Note: the PDK is modified. The flow below ran on IHP SG13G2 with a modified .lib file, in which the cells' delays, pin capacitances and power were randomly rescaled. The results are therefore not those of the original IHP SG13G2. The other PDK files (.lef, .gds, wire RC) are unchanged.

File: config.mk
export PLATFORM = ihp-sg13g2
export DESIGN_NAME = workout_report_tx
export DESIGN_NICKNAME = d
export VERILOG_FILES = /design/src/rtl/workout_pkg.sv /design/src/rtl/workout_frame_mux.sv /design/src/rtl/workout_report_tx.sv
export SDC_FILE = /design/constraint.sdc
export NUM_CORES = 1
export LEC_CHECK = 0
export ABC_AREA = 1
export BUFFER_PORTS_ARGS = -buffer_cell sg13g2_buf_2
export CORE_MARGIN = 35
export CORE_UTILIZATION = 30
export DETAILED_ROUTE_END_ITERATION = 6
export LIB_FILES = /design/modified/sg13g2_stdcell_typ_1p20V_25C.lib
export SLEW_MARGIN = 40
export SYNTH_ARGS = -nofsm -noshare
export SYNTH_HDL_FRONTEND = slang
export SYNTH_SLANG_ARGS = --single-unit
File: constraint.sdc
create_clock -name clk -period 2.54 [get_ports clk]
set_input_delay 0.762 -clock clk [delete_from_list [all_inputs] [get_ports clk]]
set_output_delay 0.762 -clock clk [all_outputs]
set_load 0.05 [all_outputs]
File: src/rtl/workout_pkg.sv
// workout_pkg: shared frame constants, FSM state type, payload offsets and the
// snapshot record used by the workout report framer.
package workout_pkg;

  localparam logic [7:0] FRAME_LEN = 8'd16;

  typedef enum logic [2:0] {
    IDLE = 3'd0,
    HDR  = 3'd1,
    LEN  = 3'd2,
    PAY  = 3'd3,
    CSUM = 3'd4
  } state_e;

  // Payload byte offsets; multi-byte fields go out MSB first
  localparam logic [3:0] OFF_STEPS_HI = 4'd0;
  localparam logic [3:0] OFF_STEPS_LO = 4'd1;
  localparam logic [3:0] OFF_DIST_B3  = 4'd2;
  localparam logic [3:0] OFF_DIST_B2  = 4'd3;
  localparam logic [3:0] OFF_DIST_B1  = 4'd4;
  localparam logic [3:0] OFF_DIST_B0  = 4'd5;
  localparam logic [3:0] OFF_CAL_B3   = 4'd6;
  localparam logic [3:0] OFF_CAL_B2   = 4'd7;
  localparam logic [3:0] OFF_CAL_B1   = 4'd8;
  localparam logic [3:0] OFF_CAL_B0   = 4'd9;
  localparam logic [3:0] OFF_AVG_HR   = 4'd10;
  localparam logic [3:0] OFF_MAX_HR   = 4'd11;
  localparam logic [3:0] OFF_TIME     = 4'd12;
  localparam logic [3:0] OFF_CLASS    = 4'd13;
  localparam logic [3:0] OFF_SPEED_HI = 4'd14;
  localparam logic [3:0] OFF_SPEED_LO = 4'd15;

  localparam logic [1:0] HR_SAFE      = 2'b00;
  localparam logic [1:0] HR_WARNING   = 2'b01;
  localparam logic [1:0] HR_EMERGENCY = 2'b10;
  localparam logic [1:0] INT_WARMUP   = 2'b00;
  localparam logic [1:0] INT_FAT_BURN = 2'b01;
  localparam logic [1:0] INT_INTENSE  = 2'b10;

  typedef struct packed {
    logic [15:0] steps;
    logic [31:0] distance;
    logic [31:0] calories;
    logic [7:0]  avg_hr;
    logic [7:0]  max_hr;
    logic [7:0]  time_elapsed;
    logic [1:0]  intensity;
    logic [1:0]  hr_class;
    logic [15:0] speed;
  } snapshot_t;

  function automatic logic [7:0] class_byte(input logic [1:0] intensity,
                                            input logic [1:0] hr_class);
    return {4'b0000, intensity, hr_class};
  endfunction

endpackage

File: src/rtl/workout_frame_mux.sv
// workout_frame_mux: selects one payload byte of the captured snapshot by
// payload index.
module workout_frame_mux
  import workout_pkg::*;
(
  input  snapshot_t  i_snap,
  input  logic [3:0] i_idx,
  output logic [7:0] o_byte
);

  // Index-to-field byte selection
  always_comb begin
    o_byte = 8'h00;
    case (i_idx)
      OFF_STEPS_HI: o_byte = i_snap.steps[15:8];
      OFF_STEPS_LO: o_byte = i_snap.steps[7:0];
      OFF_DIST_B3:  o_byte = i_snap.distance[31:24];
      OFF_DIST_B2:  o_byte = i_snap.distance[23:16];
      OFF_DIST_B1:  o_byte = i_snap.distance[15:8];
      OFF_DIST_B0:  o_byte = i_snap.distance[7:0];
      OFF_CAL_B3:   o_byte = i_snap.calories[31:24];
      OFF_CAL_B2:   o_byte = i_snap.calories[23:16];
      OFF_CAL_B1:   o_byte = i_snap.calories[15:8];
      OFF_CAL_B0:   o_byte = i_snap.calories[7:0];
      OFF_AVG_HR:   o_byte = i_snap.avg_hr;
      OFF_MAX_HR:   o_byte = i_snap.max_hr;
      OFF_TIME:     o_byte = i_snap.time_elapsed;
      OFF_CLASS:    o_byte = class_byte(i_snap.intensity, i_snap.hr_class);
      OFF_SPEED_HI: o_byte = i_snap.speed[15:8];
      OFF_SPEED_LO: o_byte = i_snap.speed[7:0];
      default:      o_byte = 8'h00;
    endcase
  end

endmodule

File: src/rtl/workout_report_tx.sv
// workout_report_tx: snapshots workout statistics on request or every AUTO_SECS
// ticks and streams them as a framed byte sequence. Define WORKOUT_REPORT_CSUM_EN
// to append a two's-complement checksum byte after the payload.
module workout_report_tx
  import workout_pkg::*;
#(
  parameter logic [7:0]  HEADER    = 8'hA5,
  parameter int unsigned AUTO_SECS = 32'd10
) (
  input  logic        clk,
  input  logic        rst,
  input  logic        tick_1hz,
  input  logic        snap_req,
  input  logic [15:0] total_steps,
  input  logic [31:0] total_distance,
  input  logic [31:0] total_calories,
  input  logic [31:0] average_heart_rate,
  input  logic [7:0]  max_heart_rate,
  input  logic [7:0]  time_elapsed,
  input  logic [1:0]  heart_rate_classification,
  input  logic [1:0]  workout_intensity,
  input  logic [15:0] speed,
  output logic [7:0]  tx_data,
  output logic        tx_valid,
  input  logic        tx_ready,
  output logic        busy,
  output logic        frame_done,
  output logic        req_dropped
);

  localparam int unsigned CNT_W = (AUTO_SECS > 32'd1) ? $clog2(AUTO_SECS) : 32'd1;
  localparam logic [CNT_W-1:0] CNT_LAST =
    (AUTO_SECS == 32'd0) ? '0 : CNT_W'(AUTO_SECS - 32'd1);

  state_e           r_state;
  logic [3:0]       r_idx;
  logic [CNT_W-1:0] r_auto_cnt;
  snapshot_t        r_snap;
  logic [7:0]       r_tx_data;
  logic             r_tx_valid;
  logic             r_busy;
  logic             r_frame_done;
  logic             r_req_dropped;
`ifdef WORKOUT_REPORT_CSUM_EN
  logic [7:0]       r_sum;
`endif

  logic       w_auto_trig;
  logic       w_trig;
  logic       w_xfer;
  logic [3:0] w_mux_idx;
  logic [7:0] w_pay_byte;
  logic       w_unused_avg_hr;

  assign w_auto_trig     = (AUTO_SECS != 32'd0) && tick_1hz && (r_auto_cnt == CNT_LAST);
  assign w_trig          = snap_req | w_auto_trig;
  assign w_xfer          = r_tx_valid & tx_ready;
  // The mux looks one byte ahead so the next tx_data can be registered
  assign w_mux_idx       = (r_state == LEN) ? 4'd0 : (r_idx + 4'd1);
  assign w_unused_avg_hr = ^average_heart_rate[31:8];

  workout_frame_mux u_mux (
    .i_snap (r_snap),
    .i_idx  (w_mux_idx),
    .o_byte (w_pay_byte)
  );

  // Free-running auto report counter; keeps counting while a frame is in flight
  always_ff @(posedge clk) begin
    if (!rst) begin
      r_auto_cnt <= '0;
    end else if (tick_1hz && (AUTO_SECS != 32'd0)) begin
      r_auto_cnt <= w_auto_trig ? '0 : (r_auto_cnt + CNT_W'(1'b1));
    end
  end

  // Framer FSM: capture, byte sequencing and handshake outputs.
  // busy covers the frame_done cycle so a trigger there is dropped.
  always_ff @(posedge clk) begin
    if (!rst) begin
      r_state       <= IDLE;
      r_idx         <= 4'd0;
      r_snap        <= '0;
      r_tx_data     <= 8'h00;
      r_tx_valid    <= 1'b0;
      r_busy        <= 1'b0;
      r_frame_done  <= 1'b0;
      r_req_dropped <= 1'b0;
`ifdef WORKOUT_REPORT_CSUM_EN
      r_sum         <= 8'h00;
`endif
    end else begin
      r_frame_done  <= 1'b0;
      r_req_dropped <= w_trig & r_busy;
      case (r_state)
        IDLE: begin
          if (w_trig && !r_busy) begin
            r_snap <= '{steps:        total_steps,
                        distance:     total_distance,
                        calories:     total_calories,
                        avg_hr:       average_heart_rate[7:0],
                        max_hr:       max_heart_rate,
                        time_elapsed: time_elapsed,
                        intensity:    workout_intensity,
                        hr_class:     heart_rate_classification,
                        speed:        speed};
            r_state    <= HDR;
            r_tx_data  <= HEADER;
            r_tx_valid <= 1'b1;
            r_busy     <= 1'b1;
            r_idx      <= 4'd0;
          end else begin
            r_busy <= 1'b0;
          end
        end
        HDR: begin
          if (w_xfer) begin
            r_state   <= LEN;
            r_tx_data <= FRAME_LEN;
          end
        end
        LEN: begin
          if (w_xfer) begin
            r_state   <= PAY;
            r_idx     <= 4'd0;
            r_tx_data <= w_pay_byte;
`ifdef WORKOUT_REPORT_CSUM_EN
            r_sum     <= r_tx_data;
`endif
          end
        end
        PAY: begin
          if (w_xfer) begin
            if (r_idx == 4'd15) begin
`ifdef WORKOUT_REPORT_CSUM_EN
              r_state   <= CSUM;
              r_tx_data <= 8'h00 - (r_sum + r_tx_data);
`else
              r_state      <= IDLE;
              r_tx_valid   <= 1'b0;
              r_tx_data    <= 8'h00;
              r_frame_done <= 1'b1;
`endif
            end else begin
              r_idx     <= r_idx + 4'd1;
              r_tx_data <= w_pay_byte;
`ifdef WORKOUT_REPORT_CSUM_EN
              r_sum     <= r_sum + r_tx_data;
`endif
            end
          end
        end
        CSUM: begin
`ifdef WORKOUT_REPORT_CSUM_EN
          if (w_xfer) begin
            r_state      <= IDLE;
            r_tx_valid   <= 1'b0;
            r_tx_data    <= 8'h00;
            r_frame_done <= 1'b1;
          end
`else
          r_state <= IDLE;
`endif
        end
        default: begin
          r_state    <= IDLE;
          r_tx_valid <= 1'b0;
        end
      endcase
    end
  end

  assign tx_data     = r_tx_data;
  assign tx_valid    = r_tx_valid;
  assign busy        = r_busy;
  assign frame_done  = r_frame_done;
  assign req_dropped = r_req_dropped;

endmodule

File: ihp-sg13g2_excerpts/config.mk
# Excerpt of ihp-sg13g2/config.mk
# A value set with ?= is a default, which the design's own settings replace.
export DONT_USE_CELLS += \
sg13g2_lgcp_1 \
sg13g2_sighold \
sg13g2_slgcp_1 \
sg13g2_dfrbp_2
export MIN_ROUTING_LAYER    ?= Metal2
export MAX_ROUTING_LAYER    ?= Metal5
File: ihp-sg13g2_excerpts/tech.lef
# Excerpt of ihp-sg13g2/lef/sg13g2_tech.lef
LAYER Metal2
  TYPE ROUTING ;
  DIRECTION VERTICAL ;
  PITCH 0.48 ;
  WIDTH 0.20 ;
END Metal2
LAYER Metal3
  TYPE ROUTING ;
  DIRECTION HORIZONTAL ;
  PITCH 0.42 ;
  WIDTH 0.20 ;
END Metal3
LAYER Metal4
  TYPE ROUTING ;
  DIRECTION VERTICAL ;
  PITCH 0.48 ;
  WIDTH 0.20 ;
END Metal4
LAYER Metal5
  TYPE ROUTING ;
  DIRECTION HORIZONTAL ;
  PITCH 0.42 ;
  WIDTH 0.20 ;
END Metal5
# Excerpt of ihp-sg13g2/lef/sg13g2_stdcell.lef
SITE CoreSite
  CLASS CORE ;
  SIZE 0.48 BY 3.78 ;
END CoreSite
File: ihp-sg13g2_excerpts/setRC.tcl
# Excerpt of ihp-sg13g2/setRC.tcl
# Resistance in kohm and capacitance in pF, per um of wire. Final timing uses extracted values instead.
set_layer_rc -layer Metal2 -resistance 2.53519E-03 -capacitance 1.69121E-04
set_layer_rc -layer Metal3 -resistance 1.54329E-03 -capacitance 1.82832E-04
set_layer_rc -layer Metal4 -resistance 6.31424E-04 -capacitance 1.66454E-04
set_layer_rc -layer Metal5 -resistance 6.84051E-04 -capacitance 8.57431E-05
set_wire_rc -signal -resistance 2.07259E-03 -capacitance 1.73072E-04
set_wire_rc -clock -resistance 2.48603E-03 -capacitance 1.44812E-04
File: ihp-sg13g2_excerpts/modified/cells.lib
/* modified .lib: these are not the original PDK's values */
/* Excerpt of the modified library that the flow read. Cells: for some kinds of gate, the type with
   the most total area after synthesis. Some cells of the worst setup path after synthesis are
   included. Delay tables are given for some arcs of that path, cut to the rows and columns near its
   slews and loads. Of an arc's conditions, only those that set its delay on the path are kept.
   Further tables are examples, with their first few index points only. Other cells, attributes and
   tables are omitted. */
/* /design/modified/sg13g2_stdcell_typ_1p20V_25C.lib (modified) */
library (sg13g2_stdcell_typ_1p20V_25C) {
  delay_model : table_lookup;
  capacitive_load_unit (1,pf);
  leakage_power_unit : "1pW";
  time_unit : "1ns";
  voltage_unit : "1V";
  nom_voltage : 1.2;
  power_lut_template (POWER_7x7ds1) {
    variable_1 : input_transition_time;
    variable_2 : total_output_net_capacitance;
  }
  lu_table_template (TIMING_DELAY_7x7ds1) {
    variable_1 : input_net_transition;
    variable_2 : total_output_net_capacitance;
  }
  power_lut_template (passive_POWER_7x1ds1) {
    variable_1 : input_transition_time;
  }
  cell (sg13g2_a21oi_1) {
    area : 9.072;
    cell_leakage_power : 228.954;
    pin (Y) {
      direction : "output";
      function : "!((A1*A2)+B1)";
      timing () {
        related_pin : "A1";
        timing_sense : negative_unate;
        timing_type : combinational;
        cell_rise (TIMING_DELAY_7x7ds1) {
          index_1 ("0.0186, 0.0966");
          index_2 ("0.001, 0.0234");
          values ( \
            "0.0534776, 0.203721", \
            "0.0828185, 0.240725" \
          );
        }
      }
      internal_power () {
        related_pin : "B1";
        rise_power (POWER_7x7ds1) {
          index_1 ("0.0186, 0.0966, 0.174");
          index_2 ("0.001, 0.0234");
          values ( \
            "0.00251345, 0.00301494", \
            "0.00244683, 0.00273601", \
            "0.00261942, 0.00265021" \
          );
        }
      }
    }
    pin (A1) {
      direction : "input";
      capacitance : 0.00310434;
    }
    pin (A2) {
      direction : "input";
      capacitance : 0.00314097;
    }
    pin (B1) {
      direction : "input";
      capacitance : 0.00296464;
    }
  }
  cell (sg13g2_and3_1) {
    area : 12.7008;
    cell_leakage_power : 192.127;
    pin (X) {
      direction : "output";
      function : "(A*B*C)";
      timing () {
        related_pin : "A";
        timing_sense : positive_unate;
        timing_type : combinational;
        cell_rise (TIMING_DELAY_7x7ds1) {
          index_1 ("0.0186, 0.0966");
          index_2 ("0.001, 0.0234");
          values ( \
            "0.169013, 0.311155", \
            "0.228796, 0.371898" \
          );
        }
      }
    }
    pin (A) {
      direction : "input";
      capacitance : 0.00245965;
    }
    pin (B) {
      direction : "input";
      capacitance : 0.00243898;
    }
    pin (C) {
      direction : "input";
      capacitance : 0.00244681;
    }
  }
  cell (sg13g2_buf_1) {
    area : 7.2576;
    cell_leakage_power : 227.253;
    pin (X) {
      direction : "output";
      function : "A";
      timing () {
        related_pin : "A";
        timing_sense : positive_unate;
        timing_type : combinational;
        cell_rise (TIMING_DELAY_7x7ds1) {
          index_1 ("0.0186, 0.0966");
          index_2 ("0.001, 0.0234, 0.039");
          values ( \
            "0.0581501, 0.134919, 0.185902", \
            "0.0970799, 0.174597, 0.225664" \
          );
        }
      }
    }
    pin (A) {
      direction : "input";
      capacitance : 0.00203705;
    }
  }
  cell (sg13g2_dfrbpq_1) {
    area : 48.9888;
    cell_leakage_power : 918.929;
    pin (Q) {
      direction : "output";
      function : "IQ";
      timing () {
        related_pin : "CLK";
        timing_sense : non_unate;
        timing_type : rising_edge;
        cell_rise (TIMING_DELAY_7x7ds1) {
          index_1 ("0.0186, 0.0966, 0.174");
          index_2 ("0.001, 0.0234");
          values ( \
            "0.161001, 0.228203", \
            "0.199699, 0.267493", \
            "0.226139, 0.293807" \
          );
        }
      }
    }
    pin (CLK) {
      direction : "input";
      capacitance : 0.00188338;
      internal_power () {
        rise_power (passive_POWER_7x1ds1) {
          index_1 ("0.0186, 0.0966, 0.174");
          values ( \
            "0.0117096, 0.0113001, 0.0113281" \
          );
        }
      }
    }
    pin (D) {
      direction : "input";
      capacitance : 0.000965342;
    }
    pin (RESET_B) {
      direction : "input";
      capacitance : 0.00345893;
    }
    ff (IQ,IQN) {
      clear : "RESET_B'";
      clocked_on : "CLK";
      next_state : "D";
    }
  }
  cell (sg13g2_inv_1) {
    area : 5.4432;
    cell_leakage_power : 144.907;
    pin (Y) {
      direction : "output";
      function : "!(A)";
    }
    pin (A) {
      direction : "input";
      capacitance : 0.00194987;
    }
  }
  cell (sg13g2_inv_2) {
    area : 7.2576;
    pin (Y) {
      direction : "output";
      function : "!(A)";
      timing () {
        related_pin : "A";
        timing_sense : negative_unate;
        timing_type : combinational;
        cell_rise (TIMING_DELAY_7x7ds1) {
          index_1 ("0.0186, 0.0966, 0.174");
          index_2 ("0.001, 0.0468");
          values ( \
            "0.0232463, 0.109593", \
            "0.0437625, 0.164731", \
            "0.0537245, 0.208137" \
          );
        }
      }
    }
    pin (A) {
      direction : "input";
      capacitance : 0.00385892;
    }
  }
  cell (sg13g2_nand2_1) {
    area : 7.2576;
    cell_leakage_power : 197.427;
    pin (Y) {
      direction : "output";
      function : "!(A*B)";
    }
    pin (A) {
      direction : "input";
      capacitance : 0.00245304;
    }
    pin (B) {
      direction : "input";
      capacitance : 0.0025314;
    }
  }
  cell (sg13g2_nand2b_2) {
    area : 14.5152;
    pin (Y) {
      direction : "output";
      function : "!(!A_N*B)";
      timing () {
        related_pin : "B";
        timing_sense : negative_unate;
        timing_type : combinational;
        cell_fall (TIMING_DELAY_7x7ds1) {
          index_1 ("0.0966, 0.174");
          index_2 ("0.001, 0.0468, 0.078");
          values ( \
            "0.0786484, 0.276009, 0.385319", \
            "0.0975943, 0.334133, 0.450099" \
          );
        }
      }
    }
    pin (A_N) {
      direction : "input";
      capacitance : 0.00186973;
    }
    pin (B) {
      direction : "input";
      capacitance : 0.00477331;
    }
  }
  cell (sg13g2_nor2_1) {
    area : 7.2576;
    cell_leakage_power : 134.336;
    pin (Y) {
      direction : "output";
      function : "!(A+B)";
      timing () {
        related_pin : "B";
        timing_sense : negative_unate;
        timing_type : combinational;
        cell_rise (TIMING_DELAY_7x7ds1) {
          index_1 ("0.0186, 0.0966");
          index_2 ("0.001, 0.0234");
          values ( \
            "0.0549377, 0.26022", \
            "0.0903934, 0.314941" \
          );
        }
      }
    }
    pin (A) {
      direction : "input";
      capacitance : 0.00285824;
    }
    pin (B) {
      direction : "input";
      capacitance : 0.00274392;
    }
  }
  cell (sg13g2_nor2_2) {
    area : 10.8864;
    pin (Y) {
      direction : "output";
      function : "!(A+B)";
      timing () {
        related_pin : "B";
        timing_sense : negative_unate;
        timing_type : combinational;
        cell_rise (TIMING_DELAY_7x7ds1) {
          index_1 ("0.0186, 0.0966, 0.174, 0.3294");
          index_2 ("0.001, 0.0234");
          values ( \
            "0.0481444, 0.153942", \
            "0.0799566, 0.206525", \
            "0.0963263, 0.2505", \
            "0.119028, 0.317745" \
          );
        }
        cell_fall (TIMING_DELAY_7x7ds1) {
          index_1 ("0.0186, 0.0966, 0.174, 0.3294");
          index_2 ("0.001, 0.0234, 0.039");
          values ( \
            "0.0306235, 0.0737961, 0.100835", \
            "0.0598816, 0.134927, 0.169632", \
            "0.0753018, 0.174939, 0.219331", \
            "0.0938959, 0.233049, 0.292245" \
          );
        }
      }
    }
    pin (A) {
      direction : "input";
      capacitance : 0.00545512;
    }
    pin (B) {
      direction : "input";
      capacitance : 0.00526806;
    }
  }
  cell (sg13g2_o21ai_1) {
    area : 9.072;
    cell_leakage_power : 301.403;
    pin (Y) {
      direction : "output";
      function : "!((A1+A2)*B1)";
      timing () {
        related_pin : "A2";
        timing_sense : negative_unate;
        timing_type : combinational;
        cell_fall (TIMING_DELAY_7x7ds1) {
          index_1 ("0.0966, 0.174");
          index_2 ("0.001, 0.0234");
          values ( \
            "0.0675708, 0.18224", \
            "0.081293, 0.213464" \
          );
        }
      }
      timing () {
        related_pin : "B1";
        timing_sense : negative_unate;
        timing_type : combinational;
        when : "(!A1 * A2)";
        cell_rise (TIMING_DELAY_7x7ds1) {
          index_1 ("0.0186, 0.0966");
          index_2 ("0.001, 0.0234, 0.039");
          values ( \
            "0.0283082, 0.112172, 0.168643", \
            "0.0539914, 0.159036, 0.216735" \
          );
        }
      }
      internal_power () {
        related_pin : "B1";
        rise_power (POWER_7x7ds1) {
          index_1 ("0.0186, 0.0966, 0.174");
          index_2 ("0.001, 0.0234");
          values ( \
            "0.00277909, 0.00362184", \
            "0.00252741, 0.00323452", \
            "0.00277073, 0.00299714" \
          );
        }
      }
    }
    pin (A1) {
      direction : "input";
      capacitance : 0.00252866;
    }
    pin (A2) {
      direction : "input";
      capacitance : 0.00250545;
    }
    pin (B1) {
      direction : "input";
      capacitance : 0.00240722;
    }
  }
  cell (sg13g2_tiehi) {
    area : 7.2576;
    cell_leakage_power : 122.519;
    pin (L_HI) {
      direction : "output";
      function : "1";
    }
  }
}
Results with the modified .lib:
; ---- Use of the excerpt's cells after synthesis
[synth_cells_by_type]
columns = cell, count, total_area_um2
row1 = dfrbpq_1, 146, 7152.4
row2 = o21ai_1, 179, 1623.9
row3 = a21oi_1, 157, 1424.3
row4 = inv_1, 151, 821.9
row5 = nand2_1, 64, 464.5
row6 = buf_1, 47, 341.1
row7 = nor2_1, 43, 312.1
row8 = nor2_2, 9, 98.0
row9 = inv_2, 3, 21.8
row10 = nand2b_2, 1, 14.5
row11 = and3_1, 1, 12.7
row12 = tiehi, 1, 7.3
row13 = other types (19), 78, 856.0
row14 = all cells, 880, 13150.4

; ---- Worst setup path after synthesis, arc by arc
; No wires, ideal clock.
[synth_launch]
path_kind = input to register
port_arrival_ns = 0.7620
[synth_path_arcs]
columns = cell, pins, edges, input_slew_ns, fanout, load_pF, cell_delay_ns, out_arrival_ns
row1 = nand2_1, A -> Y, rise -> fall, 0.0000, 2, 0.0065, 0.0754, 0.8374
row2 = inv_2, A -> Y, fall -> rise, 0.0805, 3, 0.0079, 0.0568, 0.8942
row3 = nand4_1, A -> Y, rise -> fall, 0.0455, 2, 0.0044, 0.1516, 1.0458
row4 = nand2b_1, B -> Y, fall -> rise, 0.1452, 2, 0.0073, 0.1420, 1.1878
row5 = nand2b_2, B -> Y, rise -> fall, 0.1090, 2, 0.0082, 0.1136, 1.3014
row6 = nor2_2, B -> Y, fall -> rise, 0.0850, 4, 0.0115, 0.1332, 1.4346
row7 = nor2_2, B -> Y, rise -> fall, 0.1163, 7, 0.0231, 0.1442, 1.5788
row8 = nor2_2, B -> Y, fall -> rise, 0.1239, 3, 0.0100, 0.1404, 1.7192
row9 = nand2_2, A -> Y, rise -> fall, 0.1177, 3, 0.0078, 0.1150, 1.8342
row10 = o21ai_1, B1 -> Y, fall -> rise, 0.0852, 3, 0.0079, 0.0818, 1.9161
row11 = o21ai_1, A2 -> Y, rise -> fall, 0.1313, 1, 0.0027, 0.0829, 1.9990
row12 = nor2_1, B -> Y, fall -> rise, 0.0517, 1, 0.0010, 0.0696, 2.0685
[synth_path_end]
arrival_time_ns = 2.0685
required_time_ns = 2.4098
setup_slack_ns = 0.3413

Results with the modified .lib:
==> impl_metrics.yaml <==
power_and_ir_drop:
  power.share.combinational_pct: 9.4
  switching_share_pct: 16.1
  power_mw: 7.43
  cellLeakagePower_nw: 3480
  internal-power_mw: 6.23
  peakVddDrop_v: 0.00911
  seqPwrFrac_pct: 50.2
  power-per-cell-area_nw_per_um2: 424
  p_sw_mw: 1.20
  clkPwrFrac_pct: 40.4
synth:
  ys_seq_area_share_pct: 54.4
  synth-seq-cells: 146
  synth_largest_area_cell: "dfrbpq_1"
  postSynthCellCount: 880
  synth_warnings: 1
  synth_top_area_share_pct: 54.4
  synth_area_per_cell_um2: 14.9
  yosys-top-cells-area: "dfrbpq_1 (54%), o21ai_1 (12%), a21oi_1 (11%)"
  synth_ff_type: "dfrbpq_1"
  synthDistinctLibCells: 31
  yosysMostFrequentCell: "o21ai_1"
  synthTopCellsByCount: "o21ai_1 (179), a21oi_1 (157), inv_1 (151)"
  syn_area_um2: 13200
setup_path:
  cp-start-kind: "flip-flop"
  path_max_fanout: 7
  reg2reg_depth: 11
  setup.worst_path.end_class: "flip-flop"
  crit_required_ns: 2.83
  cp.arrival_ns: 2.62
  path_class: "reg -> reg"
status:
  status: "complete, but fails checks"
  violations: "max-fanout violations"
timing:
  setup_slack_ns: 0.213
  finalCritPeriodShare_pct: 91.6
  worstMarginPinSlew_ns: 0.411
  setup-violations-final: 0
  slew_viol_final: 0
  drv_fanout: 1
  rsz0062_at_grt: "no"
  hold_violations: 0
  maxSlewHeadroom_pct: 83.6
  finClkSkew_ns: 0.00578
  fmax_ghz: 0.430
  fin_crit_ns: 2.33
global_routing:
  grt-busiest-layer: "Metal2"
  grt-ovfl-total: 0
  grt_util_all_layers_pct: 6.15
  antenna_found_initial: 0
  grt_max_degree: 17
  gr-usage-metal4_pct: 0.0880
  metal2_usage_pct: 15.2
  use_metal3_pct: 9.86
  grt_pass1_vias: 7149
  grt_pass1_wl_mm: 52.0
routing:
  antenna_left: 0
  vias: 6950
  detail_route.iter0.violations: 338
  wl_metal4_mm: 1.07
  wl_per_cell_um: 28.5
  metal2_length_mm: 19.3
  drc_errors: 0
  drt_pass1_iterations: 5
  wl_metal3_mm: 16.3
  drt_wl_total_mm: 36.6
  via_per_inst: 5.42
clocking:
  cts_tree: "done"
  clk_latency_ns: 0.43
  clockBufferDepth: 3
  cts_sinks: 146
  path_clk_slew_ns: 0.03
  root_buffer: "buf_8"
  cts_buffers: 49
  htreeDepth: 5
floorplanning:
  tap_cells: 0
  top_level_ports: 165
  start_util_pct: 30.8
  core_area_um2: 42700
  die_w_um: 279
  dieArea_um2: 78000
  die_y_um: 279
  fp-row-count: 54
hold_path:
  hold_depth: 2
  hold_class: "reg -> reg"
placed_design:
  dpl.hpwl_mm: 30.6
  portBuffers: 140
  gp_congestion: 0.535
  place_ws_ns: -0.114
final_layout:
  layout-drive-gt1-share_pct: 18.5
  antenna_cells: 0
  utilization_pct: 41.0
  syn2layout_area_growth_pct: 33.1
  nets: 1423
run:
  max_cap_viol_count: 0
cells in the final DEF, fill, tap and decap left out, drive strengths merged:
cell type / Yosys / final
a21oi: 158 / 158
a221oi: 1 / 1
a22oi: 11 / 11
and2: 1 / 1
and3: 1 / 1
buf: 53 / 296
dfrbpq: 146 / 146
inv: 156 / 170
nand2: 71 / 71
nand2b: 4 / 4
nand3: 17 / 17
nand3b: 1 / 1
nand4: 7 / 7
nor2: 52 / 52
nor2b: 9 / 9
nor3: 9 / 9
nor4: 3 / 3
o21ai: 179 / 179
tiehi: 1 / 146
layer usage:
| metal | part of all wire (%) | up-vias |
|---|---|---|
| Metal1 | - | 3676 |
| Metal2 | 53 | 3125 |
| Metal3 | 44 | 149 |
| Metal4 | 2.9 | 0 |
| Metal5 | 0 | - |
power groups by stage:
stage / combinational (mW) / clock, mW / sequential, mW
after floorplan: 0.401 / 0 / 3.72
after global placement: 0.677 / 0 / 3.75
after detailed placement: 0.687 / 0 / 3.76
after CTS: 0.693 / 3.02 / 3.73
after global routing: 0.780 / 3.15 / 3.74
final: 0.699 / 3.00 / 3.73
through the flow:
stage	area (um^2)	setup TNS (ns)	hold slack, ns	instances
floorplan	14200	0	0.283	1025
global placement	15900	-0.0885	0.305	1216
detailed placement	15900	-2.24	0.307	1216
CTS	17500	0	0.315	1279
global route	17500	0	0.344	1282
finish	17500	0	0.317	1282
what timing repair did:
action	in CTS	in global routing
endpoints found under the setup margin	0	3
setup buffers	0	3
hold buffers	0	0
gates resized for setup	0	3
cells by family (layout without fill, tap and decap cells):
logic type | Yosys count | after routing | synth area share [%]
simple gates | 175 | 175 | 11.4
buf+inv | 209 | 466 | 9.89
flops | 146 | 146 | 54.4
compound gates | 349 | 349 | 24.3
other cells | 1 | 146 | 0.0552
path summary, 6_finish.rpt:
kind                              end                startpoint  slack [ns]
max           tx_data[0]$_SDFFE_PN0P_     r_idx[1]$_SDFFE_PN0P_        0.21
min          r_snap[106]$_SDFFE_PN0P_  r_snap[106]$_SDFFE_PN0P_        0.32
max reg2reg   tx_data[0]$_SDFFE_PN0P_     r_idx[1]$_SDFFE_PN0P_        0.21
min reg2reg  r_snap[106]$_SDFFE_PN0P_  r_snap[106]$_SDFFE_PN0P_        0.32
flip-flops by register name, indices dropped and copies added (netlist names):
| signal | flops |
|---|---|
| busy | 1 |
| req_dropped | 1 |
| frame_done | 1 |
| tx_data | 8 |
| r_state | 2 |
| r_auto_cnt | 4 |
| r_idx | 4 |
| r_snap | 124 |
| tx_valid | 1 |
layout make-up:
cell class,instances,area [um^2]
Multi-Input combinational cell,524,4700
Timing Repair Buffer,247,2150
Inverter,156,865
Tie cell,146,1060
Clock inverter,14,76.2
Clock buffer,49,1500
Sequential cell,146,7150
Fill cell,2745,25200
critical path, cell delays in order (launching register included):
cell	delay [ns]
dfrbpq_1	0.26
nand2_2	0.22
nor2b_2	0.23
nor2_1	0.14
buf_1	0.16
nor3_2	0.27
nand2_2	0.23
inv_2	0.13
a22oi_1	0.15
nand3_1	0.18
o21ai_1	0.13
a21oi_1	0.09
Power figures use the tool's default switching activity.
